$ cat src/rtl/control_sequencer.sv
// rtl/control_sequencer.sv - microcode sequencer; SEQ_EARLY_END_EN selects per-opcode instruction length
module control_sequencer #(
    parameter int STEP_W   = 3,
    parameter int MAX_STEP = 4
) (
    input  logic              clk,
    input  logic              rst,
    input  logic              step_en,
    input  logic [3:0]        opcode,
    input  logic              carry_flag,
    input  logic              zero_flag,
    output logic [15:0]       ctrl,
    output logic [STEP_W-1:0] step,
    output logic              instr_done,
    output logic              halted
);
    localparam logic [15:0] HLT = 16'h8000, MI = 16'h4000, RI = 16'h2000, RO = 16'h1000;
    localparam logic [15:0] IO  = 16'h0800, II = 16'h0400, AI = 16'h0200, AO = 16'h0100;
    localparam logic [15:0] EO  = 16'h0080, SU = 16'h0040, BI = 16'h0020, OI = 16'h0010;
    localparam logic [15:0] CE  = 16'h0008, CO = 16'h0004, J  = 16'h0002, FI = 16'h0001;

    localparam logic [STEP_W-1:0] T0 = STEP_W'(0);
    localparam logic [STEP_W-1:0] T1 = STEP_W'(1);
    localparam logic [STEP_W-1:0] T2 = STEP_W'(2);
    localparam logic [STEP_W-1:0] T3 = STEP_W'(3);
    localparam logic [STEP_W-1:0] T4 = STEP_W'(4);

    logic [STEP_W-1:0] step_d;
    logic [STEP_W-1:0] last_step;
    logic              halted_d;

    always_ff @(posedge clk) begin
        if (rst) begin
            step   <= '0;
            halted <= 1'b0;
        end else begin
            step   <= step_d;
            halted <= halted_d;
        end
    end

`ifdef SEQ_EARLY_END_EN
    always_comb begin
        case (opcode)
            4'h1, 4'h4:                             last_step = T3;
            4'h2, 4'h3:                             last_step = T4;
            4'h5, 4'h6, 4'h7, 4'h8, 4'hE, 4'hF:     last_step = T2;
            default:                                last_step = T1;
        endcase
    end
`else
    assign last_step = STEP_W'(MAX_STEP);
`endif

    // HLT at T2 freezes the counter instead of advancing it
    always_comb begin
        step_d   = step;
        halted_d = halted;
        if (step_en && !halted) begin
            if (step == T2 && opcode == 4'hF)
                halted_d = 1'b1;
            else if (step == last_step)
                step_d = '0;
            else
                step_d = step + 1'b1;
        end
    end

    assign instr_done = !halted && (step == last_step);

    always_comb begin
        ctrl = 16'h0000;
        if (halted) begin
            ctrl = HLT;
        end else if (step == T0) begin
            ctrl = CO | MI;
        end else if (step == T1) begin
            ctrl = RO | II | CE;
        end else begin
            case (opcode)
                4'h1: begin
                    if (step == T2)      ctrl = IO | MI;
                    else if (step == T3) ctrl = RO | AI;
                end
                4'h2: begin
                    if (step == T2)      ctrl = IO | MI;
                    else if (step == T3) ctrl = RO | BI;
                    else if (step == T4) ctrl = EO | AI | FI;
                end
                4'h3: begin
                    if (step == T2)      ctrl = IO | MI;
                    else if (step == T3) ctrl = RO | BI;
                    else if (step == T4) ctrl = EO | AI | SU | FI;
                end
                4'h4: begin
                    if (step == T2)      ctrl = IO | MI;
                    else if (step == T3) ctrl = AO | RI;
                end
                4'h5: if (step == T2) ctrl = IO | AI;
                4'h6: if (step == T2) ctrl = IO | J;
                4'h7: if (step == T2) ctrl = IO | (carry_flag ? J : 16'h0000);
                4'h8: if (step == T2) ctrl = IO | (zero_flag ? J : 16'h0000);
                4'hE: if (step == T2) ctrl = AO | OI;
                4'hF: if (step == T2) ctrl = HLT;
                default: ctrl = 16'h0000;
            endcase
        end
    end
endmodule

$ cat config.mk
export PLATFORM = ihp-sg13g2
export DESIGN_NAME = control_sequencer
export DESIGN_NICKNAME = d
export VERILOG_FILES = /design/src/rtl/control_sequencer.sv
export SDC_FILE = /design/constraint.sdc
export NUM_CORES = 1
export LEC_CHECK = 0
export BUFFER_PORTS_ARGS = -buffer_cell sg13g2_buf_2
export CORE_AREA = 18 18 81 84
export DETAILED_ROUTE_END_ITERATION = 7
export DIE_AREA = 0 0 99 102
export HOLD_SLACK_MARGIN = 0.05
export PLACE_DENSITY = 0.53
export SYNTH_ARGS = -nofsm -noshare
export SYNTH_HDL_FRONTEND = slang
export SYNTH_SLANG_ARGS = --single-unit
export TNS_END_PERCENT = 5
$ cat constraint.sdc
create_clock -name clk -period 1.5 [get_ports clk]
set_clock_uncertainty 0.05 [all_clocks]
set_input_delay 0.15 -clock clk [delete_from_list [all_inputs] [get_ports clk]]
set_output_delay 0.15 -clock clk [all_outputs]
set_load 0.005 [all_outputs]
# [After elaboration in Yosys (flattened, before gate mapping)]
# Cells that the tools add are included.
[totals] elab_cells=48 ff_bits=4
[classes] addsub=1 n_mux=23 n_reduce_logical=7 n_eq_ne=14 n_bitwise=1
[op_table] operator="case mux 16 bit (10 select lines)" n=1
[op_table] operator="2-to-1 mux 16 bit" n=4
[op_table] operator="2-to-1 mux 15 bit" n=4
[op_table] operator="2-to-1 mux 12 bit" n=4
[op_table] operator="2-to-1 mux 13 bit" n=3
[op_table] operator="2-to-1 mux 10 bit" n=2
[op_table] operator="equality test 4 x 3 -> 1 bit, second input constant" n=4
[op_table] operator="2-to-1 mux 14 bit" n=1
[op_table] operator="equality test 4 bit, second input constant" n=3
[op_table] operator="2-to-1 mux 9 bit" n=1
[op_table] operator="equality test 4 x 2 -> 1 bit, second input constant" n=2
[op_table] operator="equality test 3 x 2 -> 1 bit, second input constant" n=2
[op_table] operator="equality test 4 x 1 -> 1 bit, second input constant" n=1
[op_table] operator="2-to-1 mux 2 bit" n=2
[op_table] operator="AND reduction 2 bit" n=2
[op_table] operator="adder 3 x 1 -> 3 bit, second input constant" n=1
[op_table] operator="equality test 3 x 1 -> 1 bit, second input constant" n=1
[op_table] operator="equality test 3 bit, second input constant" n=1
[op_table] operator="logical AND 1 bit" n=3
[op_table] operator="zero test 3 bit" n=1
[op_table] operator="2-to-1 mux 3 bit" n=1
[op_table] operator="zero test 1 bit" n=1
[op_table] operator="NOT 1 bit" n=1

# [Depth between registers and ports, before layout]
# Gate-level depths: netlist of run 1.
[depth] ltp_word=8 mapped_depth=4 mapped_depth_nobuf=3

# [Worst setup path before layout of run 1]
# No wires, ideal clock.
[synth_path] path_type="register to output" start="reg halted" end="out ctrl[6]" setup_slack_ns=0.644 path_buffers=0 path_stages_with_launch=4 t_arrival_ns=0.656 cell_sequence="dfrbpq_1 -> or2_2 -> nor4_2 -> and2_1"
[synth_between] elab_chain_cells=1
[synth_rtl] item="from (decl)" line_no="15" rtl="output logic halted"
[synth_rtl] item="from (signal assigned)" line_no="38" rtl="halted <= halted_d;"
[synth_rtl] item="2-to-1 mux 16 bit" line_no="73" rtl="if (halted) begin"
[synth_rtl] item="to (decl)" line_no="12" rtl="output logic [15:0] ctrl,"
# No other way between the ends.

# [Worst setup path in the final report of run 1]
[layout_path] start="reg step[0]" end="out ctrl[6]"
[layout_between] elab_chain_cells=8 elab_cells_between_ends=16
[layout_rtl] item="from (decl)" line_no="13" rtl="output logic [STEP_W-1:0] step,"
[layout_rtl] item="from (signal assigned)" line_no="37" rtl="step <= step_d;"
[layout_rtl] item="equality test 3 bit" line_no="93" rtl="else if (step == T4) ctrl = EO | AI | SU | FI;"
[layout_rtl] item="2-to-1 mux 10 bit" line_no="93"
[layout_rtl] item="2-to-1 mux 13 bit" line_no="92" rtl="else if (step == T3) ctrl = RO | BI;"
[layout_rtl] item="2-to-1 mux 15 bit" line_no="91" rtl="if (step == T2) ctrl = IO | MI;"
[layout_rtl] item="case mux 16 bit (10 select lines)" line_no="80" rtl="case (opcode)"
[layout_rtl] item="2-to-1 mux 16 bit" line_no="77" rtl="end else if (step == T1) begin"
[layout_rtl] item="2-to-1 mux 16 bit (*)" line_no="75" rtl="end else if (step == T0) begin"
[layout_rtl] item="2-to-1 mux 16 bit (*)" line_no="73"
# Mark *: on every way between the ends. The rest lies on a longest branch, timed or not.

==> results_dict.tcl, run 1 <==
set metrics [dict create \
    status "complete, no violations" \
    synth_top_area_share_pct 21.2 \
    nets 119 \
    cts.reportedPaths.clkPinSlew_ps 30 \
    die_area_mm2 0.0101 \
    instances_no_fill 108 \
    utilization_pct 29.3 \
    vias 592 \
    wirelength_um 2410 \
    ant_nets 0 \
    dpl.cell_count 105 \
    clock_latency_ps 130 \
    gp_congestion 0.493 \
    power_uw 300 \
    avgSynthCellArea_um2 12.3 \
    wl_per_cell_um 22.3 \
    drv_fanout 0 \
    max-slew-margin-rel_pct 92.2 \
    postCtsSetupRepairBufs 0 \
    ys_seq_area_share_pct 21.2 \
    cts.sinks 4 \
    dr.pass1.iters 4 \
    clk_path_buf_depth 2 \
    antenna_found_initial 0 \
    grt_first_pass_wirelength_um 3920 \
    post_dp_cell_area_mm2 0.00115 \
    yosys_warnings 1 \
    path_max_fanout 8 \
    stdcell_area_mm2 0.00117 \
    core_area_mm2 0.00401 \
    ys_ff_latch 4 \
    ir_drop_uv 343 \
    cpPeakStageDelay_ps 180 \
    dpl.hpwl_um 2050 \
    dieHeight_um 102 \
    cp-end-kind "output port" \
    synth_cell_types 29 \
    cts-resized-gates 0 \
    pin_count 30 \
    num_antenna_cells 0 \
    tightest_slew_ps 196 \
    drt-initial-drc-count 31 \
    drv_slew 0 \
    fmax_mhz 831 \
    rows 17 \
    synthesis.area_um2 924 \
    grt_usage_pct 3.59 \
    tap_cells 0 \
    cts_tree "done" \
    fill_cells 302 \
    synth_top_area_cell "dfrbpq_1" \
    dp_slack_ps 405 \
    hold_viol_final 0 \
    grt_pass1_vias 616 \
    finalWorstSetupSlack_ps 297 \
    cts-htree-levels 1 \
    cts_root_buffer "buf_2" \
    grt_max_degree 9 \
    portBuffers 29 \
    reg2reg_to "halted" \
    drc 0 \
    vias_per_cell 5.48 \
    crit_end "ctrl[6]" \
    drive_gt1_share_pct 32.4 \
    cts_hold_buffers 0 \
    cts_buffers 3 \
    period_minus_slack_ps 1200 \
    min_from "rst" \
    reg2reg_slack_ps 570 \
    rsz0062_at_grt "no" \
    synth_cells 75 \
    fin_setup_tns_ps 0 \
    cap_viol_max_count 0 \
    fin_crit_sh_pct 80.2 \
    p_leak_nw 176 \
    crit_type "register to output port" \
    grt.overflow.total 0 \
    startpoint_type "register" \
    arrival_ps 1000 \
    powerDensity_mw_per_mm2 255 \
    required_ps 1300 \
    reg2reg_from "step[0]" \
    yosys-top-cells-area "dfrbpq_1, nor2_1, nand2b_1" \
    cp_cell_sequence "buf_1 -> nand2b_2 -> nor4_2 -> and2_1 -> buf_2" \
    syn_to_final_growth_pct 27.1 \
    crit_start "step[0]" \
    holdWs_ps 121 \
    chipWidth_um 99 \
    start_util_pct 23.0 \
    worst_path_max_delay_cell "dfrbpq_1" \
    hold_class "primary input to register" \
    reg2reg_depth 4 \
    setup_viol 0 \
]
==> synth_stat cells <==
cell type / n
dfrbpq_1: 4
and3_1: 2
nor4_1: 1
nand4_1: 4
buf_8: 2
and4_1: 1
buf_1: 2
nor4_2: 1
nor2_1: 9
and2_1: 1
xor2_1: 2
nand3b_1: 2
o21ai_1: 4
or3_1: 1
nor2b_1: 6
nand2_1: 3
or4_1: 1
buf_4: 2
nand3_1: 4
a21o_1: 1
or2_1: 2
a21oi_1: 5
xnor2_1: 1
nand2b_2: 1
or2_2: 1
inv_1: 2
nor3_1: 2
tiehi: 1
nand2b_1: 7
==> final cells by class <==
class / instances / area [um^2] / area share (%)
multi-input combinational: 62 / 619 / 52.7
sequential: 4 / 196 / 16.7
timing repair buffer: 33 / 292 / 24.9
clock buffer: 3 / 27.2 / 2.32
tie: 4 / 29.0 / 2.47
inverter: 2 / 10.9 / 0.927
==> worst min-delay path by stage <==
stage	slack [ps]	cells past startpoint	to
2_1_floorplan	150	1	halted
3_3_place_gp	260	2	halted
3_5_place_dp	250	2	step[0]
4_1_cts	120	2	step[1]
5_1_grt	120	2	step[1]
6_report	120	2	step[1]
==> cells in the final DEF (no fill, tap or decap), drive strengths merged <==
cell type / count
and4: 1
inv: 2
buf: 36
xor2: 2
and2: 1
nor2: 9
nor3: 2
dfrbpq: 4
xnor2: 1
or4: 1
nor2b: 6
nand2b: 8
tiehi: 4
or3: 1
nor4: 2
a21o: 1
or2: 3
a21oi: 5
nand4: 4
o21ai: 4
nand3b: 2
and3: 2
nand2: 3
nand3: 4
==> sequential cells by signal (all words and copies together), names as in the netlist <==
register	cells
halted	1
step	3
==> report_power, final <==
group	switching, mW	internal, mW
combinational	0.0419	0.0395
clock	0.0254	0.0389
sequential	0.00352	0.150
total	0.0708	0.229
==> layer usage <==
metal	track usage [%]	up-vias	wire length, um
Metal2	9.36	268	1380
Metal5	0	-	0
Metal3	5.39	4	1010
Metal4	0	0	16
Metal1	-	320	-
==> worst max-delay path, delay by kind of cell, from the launching register on <==
kind          cells  cell delay [ps]
buf+inv           2              220
flops             1              180
simple gates      3              460
==> cell families (layout without fill, tap and decap cells) <==
kind of cell / after synthesis / after routing / synth area share, %
AO/OA/AOI/OAI: 10 / 10 / 10.2
XOR/XNOR: 3 / 3 / 4.72
buffers and inverters: 8 / 38 / 11.0
flip-flops: 4 / 4 / 21.2
other: 1 / 4 / 0.786
AND/OR/NAND/NOR: 49 / 49 / 52.1
Power figures use the tool's default switching activity.
==> inputs of run 2 (changes only) <==
- clock period: 1.5 -> 1.2 ns (I/O delays scaled with it)
==> run 2 against run 1 <==
Net effect: clock power up 30%; via count down 3.9%; worst setup slack worse by 210 ps; final area up 1.2%; critical path depth down 1; sequential share of layout area down 0.20 points; flip-flop and latch count unchanged.
==> results_dict.tcl, run 2 (synthesized netlist as in run 1, its figures left out) <==
set metrics [dict create \
    hold_depth 2 \
    drv_fanout 0 \
    path_delay_family "simple AND/OR/NAND/NOR gates" \
    largest-register "step" \
    powerDensity_mw_per_mm2 321 \
    vias 569 \
    gp_congestion 0.490 \
    start_util_pct 23.0 \
    wl_per_cell_um 23.1 \
    utilization_pct 29.6 \
    crit_type "register to output port" \
    setup_viol 0 \
    tightest_slew_ps 178 \
    p_leak_nw 178 \
    cts_hold_buffers 0 \
    num_antenna_cells 0 \
    hold_viol_final 0 \
    drv_slew 0 \
    reg2reg_from "step[1]" \
    holdWs_ps 83.0 \
    postCtsSetupRepairBufs 0 \
    max-slew-margin-rel_pct 92.9 \
    cts-resized-gates 0 \
    startpoint_type "register" \
    worstHoldEndpoint "halted" \
    dieHeight_um 102 \
    largest_register_ff_count 3 \
    crit_buf_inv 1 \
    finalWorstSetupSlack_ps 89.1 \
    vias_per_cell 5.22 \
    layout_commonest_cell "buf_2" \
    dpl.cell_count 106 \
    grt.overflow.total 0 \
    cts.reportedPaths.clkPinSlew_ps 30 \
    cp_cell_sequence "or2_2 -> nor4_2 -> and2_1 -> buf_2" \
    dp_slack_ps 220 \
    portBuffers 29 \
    rsz0062_at_grt "no" \
    post_dp_cell_area_mm2 0.00115 \
    min_from "rst" \
    fin_setup_tns_ps 0 \
    reg2reg_slack_ps 290 \
    grt_pass1_vias 655 \
    dr_wl_metal3_um 1080 \
    arrival_ps 940 \
    clock_latency_ps 140 \
    fin_crit_sh_pct 92.6 \
    wirelength_um 2520 \
    grt_max_degree 9 \
    clk_path_buf_depth 2 \
    reg2reg_to "step[0]" \
    dpl.hpwl_um 2080 \
    status "complete, no violations" \
    antenna_found_initial 0 \
    pin_count 30 \
    path_max_fanout 7 \
    worst_path_max_delay_cell "dfrbpq_1" \
    cpPeakStageDelay_ps 240 \
    rows 17 \
    ant_nets 0 \
    cap_viol_max_count 0 \
    cts-htree-levels 1 \
    reg2reg_depth 4 \
    power_uw 382 \
    drt-initial-drc-count 41 \
    ir_drop_uv 1280 \
    mostFrequentLayoutCells "buf_2, nor2_1, nand2b_1" \
    drive_gt1_share_pct 33.9 \
    cp-end-kind "output port" \
    stdcell_area_mm2 0.00119 \
    tap_cells 0 \
    nets 120 \
    cts.sinks 4 \
    die_area_mm2 0.0101 \
    grt_usage_pct 3.68 \
    cts_tree "done" \
    instances_no_fill 109 \
    dr.pass1.iters 2 \
    syn_to_final_growth_pct 28.7 \
    hold_class "primary input to register" \
    cts_buffers 3 \
    top_regs "step x3, halted x1" \
    grt_first_pass_wirelength_um 4000 \
    wl_metal2_um 1440 \
    drc 0 \
    core_area_mm2 0.00401 \
    wl_metal4_um 0 \
    period_minus_slack_ps 1110 \
    cp.depth 4 \
    required_ps 1030 \
    fmax_mhz 900 \
    chipWidth_um 99 \
    cts_root_buffer "buf_2" \
]
[run 2: metal layers]
| metal | part of all wire [%] | global-route usage, % | vias to the layer above |
|---|---|---|---|
| Metal1 | - | - | 323 |
| Metal2 | 57 | 9.21 | 246 |
| Metal3 | 43 | 5.83 | 0 |
| Metal4 | 0 | 0 | 0 |
| Metal5 | 0 | 0 | - |
[run 2: area by class of cell]
type	count	area, um^2
clock buffer	3	27.2
sequential	4	196
fill	294	2820
inverter	2	10.9
tie	4	29.0
timing repair buffer	34	299
multi-input combinational	62	626
[run 2: worst max path at each step]
stage               endpoint  startpoint
floorplan            ctrl[6]      halted
global placement     ctrl[8]     step[1]
detailed placement   ctrl[8]     step[1]
CTS                  ctrl[8]     step[1]
global route         ctrl[6]     step[1]
finish               ctrl[6]     step[1]
[run 2: worst reg2reg max path: stages, from the launching register on]
cell and delay, ps:
dfrbpq_1 270, buf_1 180, nor2b_1 60, or4_1 160, o21ai_1 70
[run 2: where the power goes]
part	total (mW)	switching, mW	internal (mW)
Sequential	0.196	0.00826	0.188
Combinational	0.102	0.0506	0.0511
Clock	0.0840	0.0350	0.0488
==> inputs of run 3 (changes only) <==
- CORE_AREA: 18 18 81 84 -> 20 20 83 86
- DIE_AREA: 0 0 99 102 -> 0 0 103 106
- PLACE_DENSITY: 0.53 -> 0.55
- clock period: 1.2 -> 0.9 ns (I/O delays scaled with it)
==> run 3 against run 2 <==
Net effect: the flow now finishes with violations (negative setup slack); clock power rose by 32%; non-clock buffer count rose by 9; clock-buffer cell count is the same; sequential power grew 32%; worst setup slack got worse by 150 ps; sequential share of layout area decreased by 1.3 points; register-to-register slack worse by 270 ps; core utilization rose by 5.8 points; via count up 9.7%; first-iteration DRC count is 7.3% lower; combinational power grew 59%; final area is 13% higher; critical endpoint unchanged; largest power group unchanged; highest routed layer is now Metal5.
==> results_dict.tcl, run 3 (synthesized netlist as in run 1, its figures left out) <==
set metrics [dict create \
    status "finished, violations left" \
    violations "negative setup slack" \
    start_util_pct 24.5 \
    gp_congestion 0.529 \
    cp_cell_sequence "or2_2 -> nor4_2 -> and2_1 -> buf_2" \
    fill_cells 266 \
    fin_setup_tns_ps -321 \
    pin_count 30 \
    syn_to_final_growth_pct 45.0 \
    min_from "rst" \
    startpoint_type "register" \
    drive_gt1_share_pct 47.5 \
    cp-end-kind "output port" \
    cts-htree-levels 1 \
    vias_per_cell 5.29 \
    p_leak_nw 157 \
    worst_path_max_delay_cell "dfrbpq_2" \
    wl_per_cell_um 21.7 \
    holdWs_ps 59.4 \
    required_ps 760 \
    die_area_mm2 0.0109 \
    ir_drop_uv 2650 \
    drv_slew 0 \
    top_regs "step x3, halted x1" \
    path_max_fanout 4 \
    max-slew-margin-rel_pct 93.6 \
    cpPeakStageDelay_ps 190 \
    vias 624 \
    grt_max_degree 9 \
    rows 16 \
    drc 0 \
    grt.overflow.total 0 \
    dieHeight_um 106 \
    core_area_mm2 0.00377 \
    num_antenna_cells 0 \
    nets 129 \
    cts.sinks 4 \
    portBuffers 29 \
    finalWorstSetupSlack_ps -58.1 \
    rsz0062_at_grt "yes" \
    layout_commonest_cell "buf_2" \
    worstHoldEndpoint "halted" \
    arrival_ps 820 \
    setup_viol 8 \
    drt-initial-drc-count 38 \
    period_minus_slack_ps 958 \
    hold_viol_final 0 \
    ant_nets 0 \
    cts_hold_buffers 0 \
    tap_cells 0 \
    hold_class "primary input to register" \
    reg2reg_from "step[2]" \
    fmax_mhz 1040 \
    chipWidth_um 103 \
    clock_latency_ps 130 \
    dr.pass1.iters 4 \
    cts_root_buffer "buf_2" \
    cts_tree "done" \
    wl_metal2_um 1410 \
    cts_buffers 3 \
    antenna_found_initial 0 \
    wirelength_um 2570 \
    fin_crit_sh_pct 106 \
    drv_fanout 0 \
    reg2reg_depth 5 \
    crit_type "register to output port" \
    powerDensity_mw_per_mm2 397 \
    grt_pass1_vias 640 \
    grt_first_pass_wirelength_um 4170 \
    tightest_slew_ps 160 \
    reg2reg_to "step[2]" \
    cap_viol_max_count 0 \
    mostFrequentLayoutCells "buf_2, buf_1, nor2_1, nand2b_1" \
    clk_path_buf_depth 2 \
    dr_wl_metal3_um 1140 \
    wl_metal4_um 9 \
    reg2reg_slack_ps 20 \
    hold_depth 2 \
    cts.reportedPaths.clkPinSlew_ps 30 \
    grt_usage_pct 3.48 \
    dpl.hpwl_um 2180 \
    largest-register "step" \
    largest_register_ff_count 3 \
    utilization_pct 35.5 \
]
==> run 3: how the worst max path moves through the flow <==
stage / startpoint / endpoint / slack (ps) / depth (start not counted)
3_3_place_gp: step[2] / ctrl[8] / 50 / 5
4_1_cts: halted / ctrl[9] / -80 / 4
3_5_place_dp: step[0] / halted / 40 / 4
6_report: halted / ctrl[6] / -60 / 4
2_1_floorplan: step[1] / halted / 100 / 4
5_1_grt: step[2] / ctrl[8] / -130 / 5
==> run 3: worst max-delay path, delay by kind of cell, from the launching register on <==
kind                   cells  cell delay [ps]
and+or+nand+nor            3              410
buffers and inverters      1               70
DFF                        1              190
==> run 3: through the flow <==
stage	worst slack (ps)	instance area (um^2)	cells	power (mW)
floorplan	99.5	945	78	0.353
global placement	49.9	1210	111	0.406
detailed placement	40.7	1210	111	0.407
CTS	-80.6	1290	118	0.530
global route	-128	1340	118	0.566
finish	-58.1	1340	118	0.532
==> run 3: power by group <==
part           total [mW]  internal [mW]  switching (mW)
registers           0.259          0.253         0.00593
clock network       0.111         0.0650          0.0455
logic               0.162         0.0821          0.0799
total               0.532          0.400           0.131
==> run 3: repair_timing <==
item | CTS | global route
setup buffers | 4 | 0
cloned | 0 | 0
gates resized for setup | 8 | 11
endpoints found under the hold margin | 0 | 0
endpoints found under the setup margin | 15 | 17
pin swaps | 6 | 4
==> run 3: routing by layer <==
metal | track usage, % | share of wire, %
Metal2 | 9.24 | 55
Metal3 | 5.27 | 44
Metal4 | 0 | 0.35
Metal5 | 0 | 0.12
==> run 3: final cells by class <==
type	count	area, um^2	area share, %
Timing Repair Buffer	43	396	29.5
Sequential cell	4	203	15.2
Clock buffer	3	27.2	2.03
Tie cell	4	29.0	2.17
Inverter	2	10.9	0.813
Multi-Input combinational cell	62	673	50.3
